File: config.mk
export PLATFORM = ihp-sg13g2
export DESIGN_NAME = branch_update_queue_flat
export DESIGN_NICKNAME = d
export VERILOG_FILES = /design/src/rtl/branch_update_queue_if.sv /design/src/rtl/branch_update_queue.sv /design/src/flat_wrapper.sv
export SDC_FILE = /design/constraint.sdc
export NUM_CORES = 1
export LEC_CHECK = 0
export BUFFER_PORTS_ARGS = -buffer_cell sg13g2_buf_2
export CAP_MARGIN = 20
export CORE_ASPECT_RATIO = 0.5
export CORE_UTILIZATION = 50
export CTS_CLUSTER_DIAMETER = 50
export DETAILED_ROUTE_END_ITERATION = 10
export HOLD_SLACK_MARGIN = 0.08
export PLACE_DENSITY = 0.8
export SYNTH_ARGS = -nofsm -noshare
export SYNTH_HDL_FRONTEND = slang
export SYNTH_SLANG_ARGS = --single-unit
File: constraint.sdc
create_clock -name clk -period 3 [get_ports clk]
set_input_delay 0.3 -clock clk [delete_from_list [all_inputs] [get_ports clk]]
set_output_delay 0.3 -clock clk [all_outputs]
set_load 0.05 [all_outputs]
File: src/rtl/branch_update_queue_if.sv
// rtl/branch_update_queue_if.sv - result-in / predictor-update-out bundle for branch_update_queue
interface branch_update_queue_if #(
    parameter int DEPTH   = 4,
    parameter int WAYS    = 2,
    parameter int INDEX_W = 9,
    parameter int TAG_W   = 19
);
    localparam int CNT_W = $clog2(DEPTH) + 1;

    logic               res_valid;
    logic               res_ready;
    logic [31:0]        res_pc;
    logic [31:0]        res_new_pc;
    logic               res_taken;
    logic               res_is_branch;
    logic               res_is_return;
    logic               res_is_call;
    logic               res_pred_used;
    logic [1:0]         res_pred_meta;
    logic [WAYS-1:0]    res_update_way;

    logic               upd_stall;
    logic [INDEX_W-1:0] upd_index;
    logic [TAG_W-1:0]   upd_tag;
    logic [1:0]         upd_meta;
    logic               upd_is_branch;
    logic               upd_is_return;
    logic               upd_is_call;
    logic [31:0]        upd_target;
    logic [WAYS-1:0]    upd_tag_we;
    logic [WAYS-1:0]    upd_target_we;

    logic [CNT_W-1:0]   count;

    modport master (
        output res_valid, res_pc, res_new_pc, res_taken, res_is_branch, res_is_return,
               res_is_call, res_pred_used, res_pred_meta, res_update_way, upd_stall,
        input  res_ready, upd_index, upd_tag, upd_meta, upd_is_branch, upd_is_return,
               upd_is_call, upd_target, upd_tag_we, upd_target_we, count
    );

    modport slave (
        input  res_valid, res_pc, res_new_pc, res_taken, res_is_branch, res_is_return,
               res_is_call, res_pred_used, res_pred_meta, res_update_way, upd_stall,
        output res_ready, upd_index, upd_tag, upd_meta, upd_is_branch, upd_is_return,
               upd_is_call, upd_target, upd_tag_we, upd_target_we, count
    );
endinterface

File: src/rtl/branch_update_queue.sv
// rtl/branch_update_queue.sv - in-order queue of resolved branches draining into predictor table writes
module branch_update_queue #(
    parameter int DEPTH   = 4,
    parameter int WAYS    = 2,
    parameter int INDEX_W = 9,
    parameter int TAG_W   = 19
) (
    input  logic                 clk,
    input  logic                 rst,
    branch_update_queue_if.slave bus
);
    localparam int PTR_W = $clog2(DEPTH);
    localparam int CNT_W = $clog2(DEPTH) + 1;
    localparam logic [CNT_W-1:0] FULL_CNT = CNT_W'(DEPTH);

    // Only the pc slices the predictor uses are kept; the rest of the pc is dropped at enqueue.
    typedef struct packed {
        logic [INDEX_W-1:0] index;
        logic [TAG_W-1:0]   tag;
        logic [31:0]        new_pc;
        logic               taken;
        logic               is_branch;
        logic               is_return;
        logic               is_call;
        logic               pred_used;
        logic [1:0]         pred_meta;
        logic [WAYS-1:0]    way;
    } entry_t;

    entry_t             mem [DEPTH];
    logic [PTR_W-1:0]   wr_ptr;
    logic [PTR_W-1:0]   rd_ptr;
    logic [CNT_W-1:0]   count_q;

    entry_t             in_entry;
    entry_t             head;
    logic               head_valid;
    logic               push;
    logic               pop;
    logic [1:0]         meta_next;
    logic               dir_changed;

    wire unused_pc_bits = &{1'b0, bus.res_pc[1:0], bus.res_pc[31:INDEX_W+2+TAG_W]};

    assign in_entry = '{
        index:     bus.res_pc[2 +: INDEX_W],
        tag:       bus.res_pc[INDEX_W+2 +: TAG_W],
        new_pc:    bus.res_new_pc,
        taken:     bus.res_taken,
        is_branch: bus.res_is_branch,
        is_return: bus.res_is_return,
        is_call:   bus.res_is_call,
        pred_used: bus.res_pred_used,
        pred_meta: bus.res_pred_meta,
        way:       bus.res_update_way
    };

    // Ready reflects the registered count only, so a pop never opens a slot in the same cycle.
    assign bus.res_ready = (count_q != FULL_CNT);
    assign head_valid    = (count_q != '0);
    assign push          = bus.res_valid && bus.res_ready;
    assign pop           = head_valid && !bus.upd_stall;
    assign head          = mem[rd_ptr];

    // Entry storage: contents need no reset because nothing strobes while the queue is empty.
    always_ff @(posedge clk) begin
        if (push) begin
            mem[wr_ptr] <= in_entry;
        end
    end

    // Pointer and occupancy tracking; pointers wrap naturally at the power-of-two depth.
    always_ff @(posedge clk) begin
        if (!rst) begin
            wr_ptr  <= '0;
            rd_ptr  <= '0;
            count_q <= '0;
        end else begin
            if (push) begin
                wr_ptr <= wr_ptr + PTR_W'(1);
            end
            if (pop) begin
                rd_ptr <= rd_ptr + PTR_W'(1);
            end
            case ({push, pop})
                2'b10:   count_q <= count_q + CNT_W'(1);
                2'b01:   count_q <= count_q - CNT_W'(1);
                default: count_q <= count_q;
            endcase
        end
    end

    // Two-bit counter update: unpredicted results seed a strong state, predicted ones step and saturate.
    always_comb begin
        meta_next = 2'b00;
        if (!head.pred_used) begin
            meta_next = head.taken ? 2'b11 : 2'b00;
        end else if (head.taken) begin
            meta_next = (head.pred_meta == 2'b11) ? 2'b11 : head.pred_meta + 2'd1;
        end else begin
            meta_next = (head.pred_meta == 2'b00) ? 2'b00 : head.pred_meta - 2'd1;
        end
    end

    // The target bank is only rewritten when the entry is new or its predicted direction flips.
    assign dir_changed = !head.pred_used || (head.pred_meta[1] ^ meta_next[1]);

    assign bus.upd_index     = head.index;
    assign bus.upd_tag       = head.tag;
    assign bus.upd_meta      = meta_next;
    assign bus.upd_is_branch = head.is_branch;
    assign bus.upd_is_return = head.is_return;
    assign bus.upd_is_call   = head.is_call;
    assign bus.upd_target    = head.new_pc;
    assign bus.upd_tag_we    = pop ? head.way : '0;
    assign bus.upd_target_we = bus.upd_tag_we & {WAYS{dir_changed}};
    assign bus.count         = count_q;
endmodule

File: src/flat_wrapper.sv
// flat-port wrapper written by rule: the top's interface ports become plain ports
module branch_update_queue_flat 
#(
    parameter int DEPTH   = 4,
    parameter int WAYS    = 2,
    parameter int INDEX_W = 9,
    parameter int TAG_W   = 19
)
  (clk, rst, bus_res_valid, bus_res_pc, bus_res_new_pc, bus_res_taken, bus_res_is_branch, bus_res_is_return, bus_res_is_call, bus_res_pred_used, bus_res_pred_meta, bus_res_update_way, bus_upd_stall, bus_res_ready, bus_upd_index, bus_upd_tag, bus_upd_meta, bus_upd_is_branch, bus_upd_is_return, bus_upd_is_call, bus_upd_target, bus_upd_tag_we, bus_upd_target_we, bus_count);
  branch_update_queue_if #(.DEPTH(DEPTH), .WAYS(WAYS), .INDEX_W(INDEX_W), .TAG_W(TAG_W)) bus_i ();
  input  logic clk;
  input  logic rst;
  input wire logic [$bits(bus_i.res_valid)-1:0] bus_res_valid;
  input wire logic [$bits(bus_i.res_pc)-1:0] bus_res_pc;
  input wire logic [$bits(bus_i.res_new_pc)-1:0] bus_res_new_pc;
  input wire logic [$bits(bus_i.res_taken)-1:0] bus_res_taken;
  input wire logic [$bits(bus_i.res_is_branch)-1:0] bus_res_is_branch;
  input wire logic [$bits(bus_i.res_is_return)-1:0] bus_res_is_return;
  input wire logic [$bits(bus_i.res_is_call)-1:0] bus_res_is_call;
  input wire logic [$bits(bus_i.res_pred_used)-1:0] bus_res_pred_used;
  input wire logic [$bits(bus_i.res_pred_meta)-1:0] bus_res_pred_meta;
  input wire logic [$bits(bus_i.res_update_way)-1:0] bus_res_update_way;
  input wire logic [$bits(bus_i.upd_stall)-1:0] bus_upd_stall;
  output wire logic [$bits(bus_i.res_ready)-1:0] bus_res_ready;
  output wire logic [$bits(bus_i.upd_index)-1:0] bus_upd_index;
  output wire logic [$bits(bus_i.upd_tag)-1:0] bus_upd_tag;
  output wire logic [$bits(bus_i.upd_meta)-1:0] bus_upd_meta;
  output wire logic [$bits(bus_i.upd_is_branch)-1:0] bus_upd_is_branch;
  output wire logic [$bits(bus_i.upd_is_return)-1:0] bus_upd_is_return;
  output wire logic [$bits(bus_i.upd_is_call)-1:0] bus_upd_is_call;
  output wire logic [$bits(bus_i.upd_target)-1:0] bus_upd_target;
  output wire logic [$bits(bus_i.upd_tag_we)-1:0] bus_upd_tag_we;
  output wire logic [$bits(bus_i.upd_target_we)-1:0] bus_upd_target_we;
  output wire logic [$bits(bus_i.count)-1:0] bus_count;
  assign bus_i.res_valid = bus_res_valid;
  assign bus_i.res_pc = bus_res_pc;
  assign bus_i.res_new_pc = bus_res_new_pc;
  assign bus_i.res_taken = bus_res_taken;
  assign bus_i.res_is_branch = bus_res_is_branch;
  assign bus_i.res_is_return = bus_res_is_return;
  assign bus_i.res_is_call = bus_res_is_call;
  assign bus_i.res_pred_used = bus_res_pred_used;
  assign bus_i.res_pred_meta = bus_res_pred_meta;
  assign bus_i.res_update_way = bus_res_update_way;
  assign bus_i.upd_stall = bus_upd_stall;
  assign bus_res_ready = bus_i.res_ready;
  assign bus_upd_index = bus_i.upd_index;
  assign bus_upd_tag = bus_i.upd_tag;
  assign bus_upd_meta = bus_i.upd_meta;
  assign bus_upd_is_branch = bus_i.upd_is_branch;
  assign bus_upd_is_return = bus_i.upd_is_return;
  assign bus_upd_is_call = bus_i.upd_is_call;
  assign bus_upd_target = bus_i.upd_target;
  assign bus_upd_tag_we = bus_i.upd_tag_we;
  assign bus_upd_target_we = bus_i.upd_target_we;
  assign bus_count = bus_i.count;
  branch_update_queue #(.DEPTH(DEPTH), .WAYS(WAYS), .INDEX_W(INDEX_W), .TAG_W(TAG_W)) u_core (.clk(clk), .rst(rst), .bus(bus_i));
endmodule
==> results of run 1 <==
[registers in the layout (all words and copies together) (netlist names), named ones only]
signal and count:
u_core.rd_ptr 2, u_core.wr_ptr 2, u_core.mem 276, u_core.bus.count 3
[cell usage in the layout, fill, tap and decap left out, types with 4 or more instances in the layout]
master / instances
mux4_1: 69
inv_1: 9
buf_2: 150
nand2_1: 4
buf_1: 68
xnor2_1: 4
mux2_1: 277
o21ai_1: 6
nor2_1: 7
buf_16: 49
dfrbpq_1: 285
tiehi: 285
[stage by stage]
stage | area, sq um | instances | hold WS [ps] | power [mW] | utilization (%)
2_1_floorplan | 25100 | 1014 | 299 | 9.11 | -
3_3_place_gp | 26000 | 1184 | 308 | 9.69 | 58.2
3_5_place_dp | 26000 | 1184 | 309 | 9.79 | 58.2
4_1_cts | 28200 | 1236 | 183 | 13.3 | 63.3
5_1_grt | 28200 | 1236 | 193 | 13.7 | 63.3
6_report | 28200 | 1236 | 217 | 13.2 | 63.3
[routing by layer]
| layer | wire, um | GRT usage [%] |
|---|---|---|
| Metal5 | 0 | 0 |
| Metal4 | 151 | 0 |
| Metal3 | 15100 | 11.7 |
| Metal2 | 22400 | 20.3 |
[where the power goes]
part	total (mW)	internal [mW]	switching, mW
Clock	3.51	2.38	1.14
Combinational	2.62	1.34	1.28
Sequential	7.11	6.70	0.414
Total	13.2	10.4	2.83
[cells in the mapped netlist, types with 2 or more instances]
| master | n |
|---|---|
| nand2_1 | 4 |
| nor2_1 | 7 |
| a221oi_1 | 2 |
| inv_1 | 6 |
| buf_4 | 15 |
| dfrbpq_1 | 285 |
| mux4_1 | 69 |
| buf_16 | 2 |
| o21ai_1 | 6 |
| buf_1 | 6 |
| buf_2 | 3 |
| mux2_1 | 277 |
| xnor2_1 | 4 |
| nand3_1 | 3 |
| buf_8 | 22 |
| nor2b_1 | 3 |
| a21oi_1 | 3 |
| and2_1 | 3 |
[kinds of logic (layout without fill, tap and decap cells)]
family / Yosys count / in the layout / share of synthesized area, %
muxes: 346 / 346 / 33.3
DFF: 285 / 285 / 60.7
buffers and inverters: 55 / 277 / 4.08
and+or+nand+nor: 26 / 26 / 1.00
AOI/OAI and AO/OA: 12 / 12 / 0.545
xor gates and xnor gates: 5 / 5 / 0.316
other: 1 / 285 / 0.0316
[how the worst min path moves through the flow]
stage                           to  slack (ps)  cells past startpoint
2_1_floorplan     u_core.mem[0][0]         300                      1
5_1_grt        u_core.bus.count[2]         190                      3
4_1_cts        u_core.bus.count[2]         180                      3
3_3_place_gp     u_core.mem[0][11]         310                      1
3_5_place_dp     u_core.mem[0][48]         310                      1
6_report       u_core.bus.count[2]         220                      3
[worst max-delay path: stages (launching register included)]
cell and delay [ps]:
dfrbpq_1 320, buf_1 360, buf_1 450, mux4_1 370
buf_2 160
[layout make-up]
class	instances	area share [%]
multi-input combinational	389	28.6
clock inverter	3	0.0578
tie	285	7.32
timing repair buffer	218	6.56
sequential	285	49.4
inverter	7	0.141
clock buffer	49	7.87
==> impl_metrics.toml, run 1 <==
[run_status]
status = "finished clean"

[synthesis]
synthCells = 730
ys_warn_count = 1
syn_area_sq_um = 23000
yosysTopAreaCell = "dfrbpq_1"
synthTopCellsByArea = "dfrbpq_1, mux2_1, mux4_1"
yosysUniqueCellTypes = 28
avgSynthCellArea_sq_um = 31.5
synth_ff_type = "dfrbpq_1"
ys_ff_latch = 285
yosysTopAreaCellShare_pct = 60.7
seq_area_frac_synth_pct = 60.7

[route]
routedWlPerCell_um = 30.5
vias = 6938
drt-total-wl_um = 37700
final_antenna_net_count = 0
drc_errors = 0
viasPerCell = 5.61
firstDrtPassIters = 4
first_iter_violations = 279

[setup_path]
worst-r2r-cell-count = 7
worstSetupEndpointType = "output port"
startpoint_type = "flop"
cp_max_fo = 8
reg2reg_to = "u_core.mem[0][37]"
reg2reg_slack_ps = 1180
cp_data_required_time_ps = 2700
cp.arrival_ps = 1920
r2r-start = "u_core.bus.count[0]"
endpoint = "bus_upd_index[4]"
critPathKind = "reg2out"

[floorplan]
start_util_pct = 51.5
dieArea_sq_um = 63100
die_h_um = 187
tap_cells = 0
placementRows = 39
die_w_um = 338
coreArea_sq_um = 44700
io_pins = 150

[global_routing]
grt_start_max_net_pins = 9
overflow = 0
antenna_found_initial = 0
grt_pass1_wl_um = 57700
grt_pass1_vias = 7978
track_usage_pct = 7.77

[placement]
gp_congestion = 0.481
hpwl_um = 28300
pre_cts_slack_ps = 1060
io_buffers = 145

[power]
pwr_density_cell_nw_per_um2 = 469
vdd_drop_max_mv = 4.32
p_leak_nw = 1250

[timing]
finalSetupTns_ps = 0
rsz0062_at_grt = "no"
period_needed_ps = 2220
period_share_pct = 73.9
worst_slack_ps = 784
fmax_mhz = 451
final_max_slew_viol_count = 0
hold_viol = 0
max_slew_margin_pct = 81.5
setup_viol_count_final = 0
worstMarginPinSlew_ps = 464
final.setup_skew_ps = 2.93
drv_fanout = 0

[run]
cap_violations = 0

[final_layout]
syn2layout_area_growth_pct = 22.9
final_nets = 1308
num_antenna_cells = 0
regArea_sq_um = 14000
drive_gt1_share_pct = 16.5
multiInputGateArea_sq_um = 8080
nFillCells = 1982

[cts]
clkTransAtPathRegs_ps = 20
clock_path_buffers = 3
clkLatencyLatePin_ps = 260
cts_made_buffers = 45
cts.htree.levels = 3
postCtsHoldBufs = 0
cts_tree = "built"
cts_resized = 0
post-cts-setup-buffers = 0
clock-root-buffer = "buf_16"
cts.sinks = 285

[worst_hold_path]
hold_path_class = "in2reg"
hp-start = "rst"
No activity file was read; power rests on OpenSTA's default activity.
==> run 2, diff against run 1 <==
--- a/config.mk
+++ b/config.mk
@@ -12,7 +12,7 @@
 export CTS_CLUSTER_DIAMETER = 50
 export DETAILED_ROUTE_END_ITERATION = 10
 export HOLD_SLACK_MARGIN = 0.08
-export PLACE_DENSITY = 0.8
+export PLACE_DENSITY = 0.83
 export SYNTH_ARGS = -nofsm -noshare
 export SYNTH_HDL_FRONTEND = slang
 export SYNTH_SLANG_ARGS = --single-unit
==> constraint.sdc (replaced) <==
create_clock -name clk -period 1.8 [get_ports clk]
set_input_delay 0.18 -clock clk [delete_from_list [all_inputs] [get_ports clk]]
set_output_delay 0.18 -clock clk [all_outputs]
set_load 0.05 [all_outputs]
==> run 2 against run 1 <==
Total power up 67%. Non-clock buffer count up 6. Largest power group unchanged. Register-to-register slack worse by 880 ps. Global-route usage up 0.21 points.
==> impl_metrics.toml, run 2 (synthesized netlist as in run 1, its figures left out) <==
[final_layout]
fin_cells = 1241
nFillCells = 1938
drive_gt1_share_pct = 18.5
layout_commonest_cell = "tiehi"
registers.top_by_ff_count = "u_core.mem"
regArea_sq_um = 14000
final_cell_mix = "tiehi, dfrbpq_1, mux2_1"
largest_reg_flops = 276
final_nets = 1314
num_antenna_cells = 0
syn2layout_area_growth_pct = 23.7
multiInputGateArea_sq_um = 8080

[global_routing]
grt_pass1_vias = 8034
overflow = 0
antenna_found_initial = 0
grt_start_max_net_pins = 9
track_usage_pct = 7.98
grt_pass1_wl_um = 59500

[power]
p_leak_nw = 1250
vdd_drop_max_mv = 10.3
internal-power_mw = 17.4
pwr_density_cell_nw_per_um2 = 780
switching_power_mw = 4.77
switching_share_pct = 21.5
p_clk_share_pct = 26.5
combPwrFrac_pct = 19.9
p_seq_share_pct = 53.6

[timing]
max_slew_margin_pct = 88.0
hold_viol = 0
finalSetupTns_ps = 0
period_needed_ps = 1640
setup_viol_count_final = 0
final_max_slew_viol_count = 0
drv_fanout = 0
worstMarginPinSlew_ps = 301
fmax_mhz = 610
rsz0062_at_grt = "no"
final.setup_skew_ps = 4.87
period_share_pct = 91.1

[route]
vias = 7009
drc_errors = 0
viasPerCell = 5.65
first_iter_violations = 245
final_antenna_net_count = 0
wl_metal3_um = 15600
dr_wl_metal4_um = 213
drt-total-wl_um = 38900
firstDrtPassIters = 4
wirelength_metal2_um = 23000
routedWlPerCell_um = 31.3

[floorplan]
coreArea_sq_um = 44700
dieArea_sq_um = 63100
tap_cells = 0
io_pins = 150
placementRows = 39
die_h_um = 187
start_util_pct = 51.5
die_w_um = 338

[setup_path]
slowest_delay_ps = 330
r2r-start = "u_core.bus.count[0]"
critPathKind = "reg2out"
cp_max_fo = 8
worstSetupEndpointType = "output port"
path_common_cell = "buf_2"
startpoint_type = "flop"
worstPathCellList = "buf_2, buf_4, buf_2, mux4_1, buf_2"
cp.buffers_inverters = 4
cpLargestDelayFamily = "buffers and inverters"
slowest_stage = "dfrbpq_1"
cp_data_required_time_ps = 1620
cp.arrival_ps = 1460

[cts]
cts_made_buffers = 45
clock-root-buffer = "buf_16"
cts.sinks = 285
cts.htree.levels = 3
clock_path_buffers = 3
post-cts-setup-buffers = 0
clkLatencyLatePin_ps = 260
clkTransAtPathRegs_ps = 20
cts_tree = "built"

[placement]
dp_cells = 1189
gp_congestion = 0.491
hpwl_um = 29500
io_buffers = 145

[worst_hold_path]
hold_path_class = "in2reg"
hp-start = "bus_res_new_pc[9]"

[run_status]
status = "finished clean"

[run]
cap_violations = 0
run 2: cell count changes in the layout (fill, tap and decap cells not counted):
cell,before,now
dfrbpq_1,285,284
buf_1,68,50
buf_4,0,11
inv_1,9,7
dfrbpq_2,0,1
inv_2,1,2
dlygate4sd3_1,0,1
buf_8,0,2
buf_2,150,160
run 2: cell type report:
| class | instances | share of cell area (%) |
|---|---|---|
| clock inverter | 2 | 0.0447 |
| inverter | 7 | 0.140 |
| tie | 285 | 7.28 |
| sequential | 285 | 49.1 |
| timing repair buffer | 224 | 7.17 |
| multi-input combinational | 389 | 28.4 |
| clock buffer | 49 | 7.82 |
run 2: path summary, 6_finish.rpt:
kind | cells after the start | slack [ps] | to
setup / recovery | 5 | 160 | bus_upd_target[30]
hold / removal | 2 | 140 | u_core.mem[0][18]
setup reg to reg | 6 | 300 | u_core.mem[3][67]
hold reg to reg | 1 | 310 | u_core.mem[1][32]
run 2: metal layers:
layer	up-vias	global-route usage [%]	part of all wire, %
Metal3	32	12.1	40
Metal4	0	0	0.55
Metal2	3219	20.7	59
Metal1	3758	-	-
Metal5	-	0	0
run 2: metrics by stage:
step / utilization (%) / cell area [sq um] / setup WS [ps] / hold WS, ps / total power [mW]
6_report: 63.7 / 28400 / 160 / 138 / 22.2
4_1_cts: 63.7 / 28400 / 4.00 / 94.7 / 22.3
5_1_grt: 63.7 / 28400 / 20.2 / 93.7 / 22.9
3_3_place_gp: 58.6 / 26200 / 295 / 308 / 16.2
3_5_place_dp: 58.6 / 26200 / 285 / 309 / 16.4
2_1_floorplan: - / 25100 / 269 / 271 / 15.2
run 2: what timing repair did:
item,4_1_cts,5_1_grt
hold buffers,1,0
endpoints found under the setup margin,0,40
endpoints found under the hold margin,1,0
gates resized for setup,0,1
run 2: power groups by stage:
stage               clock (mW)  sequential [mW]  combinational, mW
finish                    5.86             11.9               4.41
CTS                       5.91             11.9               4.46
global placement             0             11.8               4.34
global route              6.14             12.0               4.69
floorplan                    0             11.7               3.53
detailed placement           0             12.0               4.43
run 2: worst register-to-register path, stage delays in order (launching register included):
cell and delay [ps]:
dfrbpq_1 220, nor2_2 120, a21oi_2 160, nand3_1 120
buf_1 230, buf_1 300, mux2_1 230
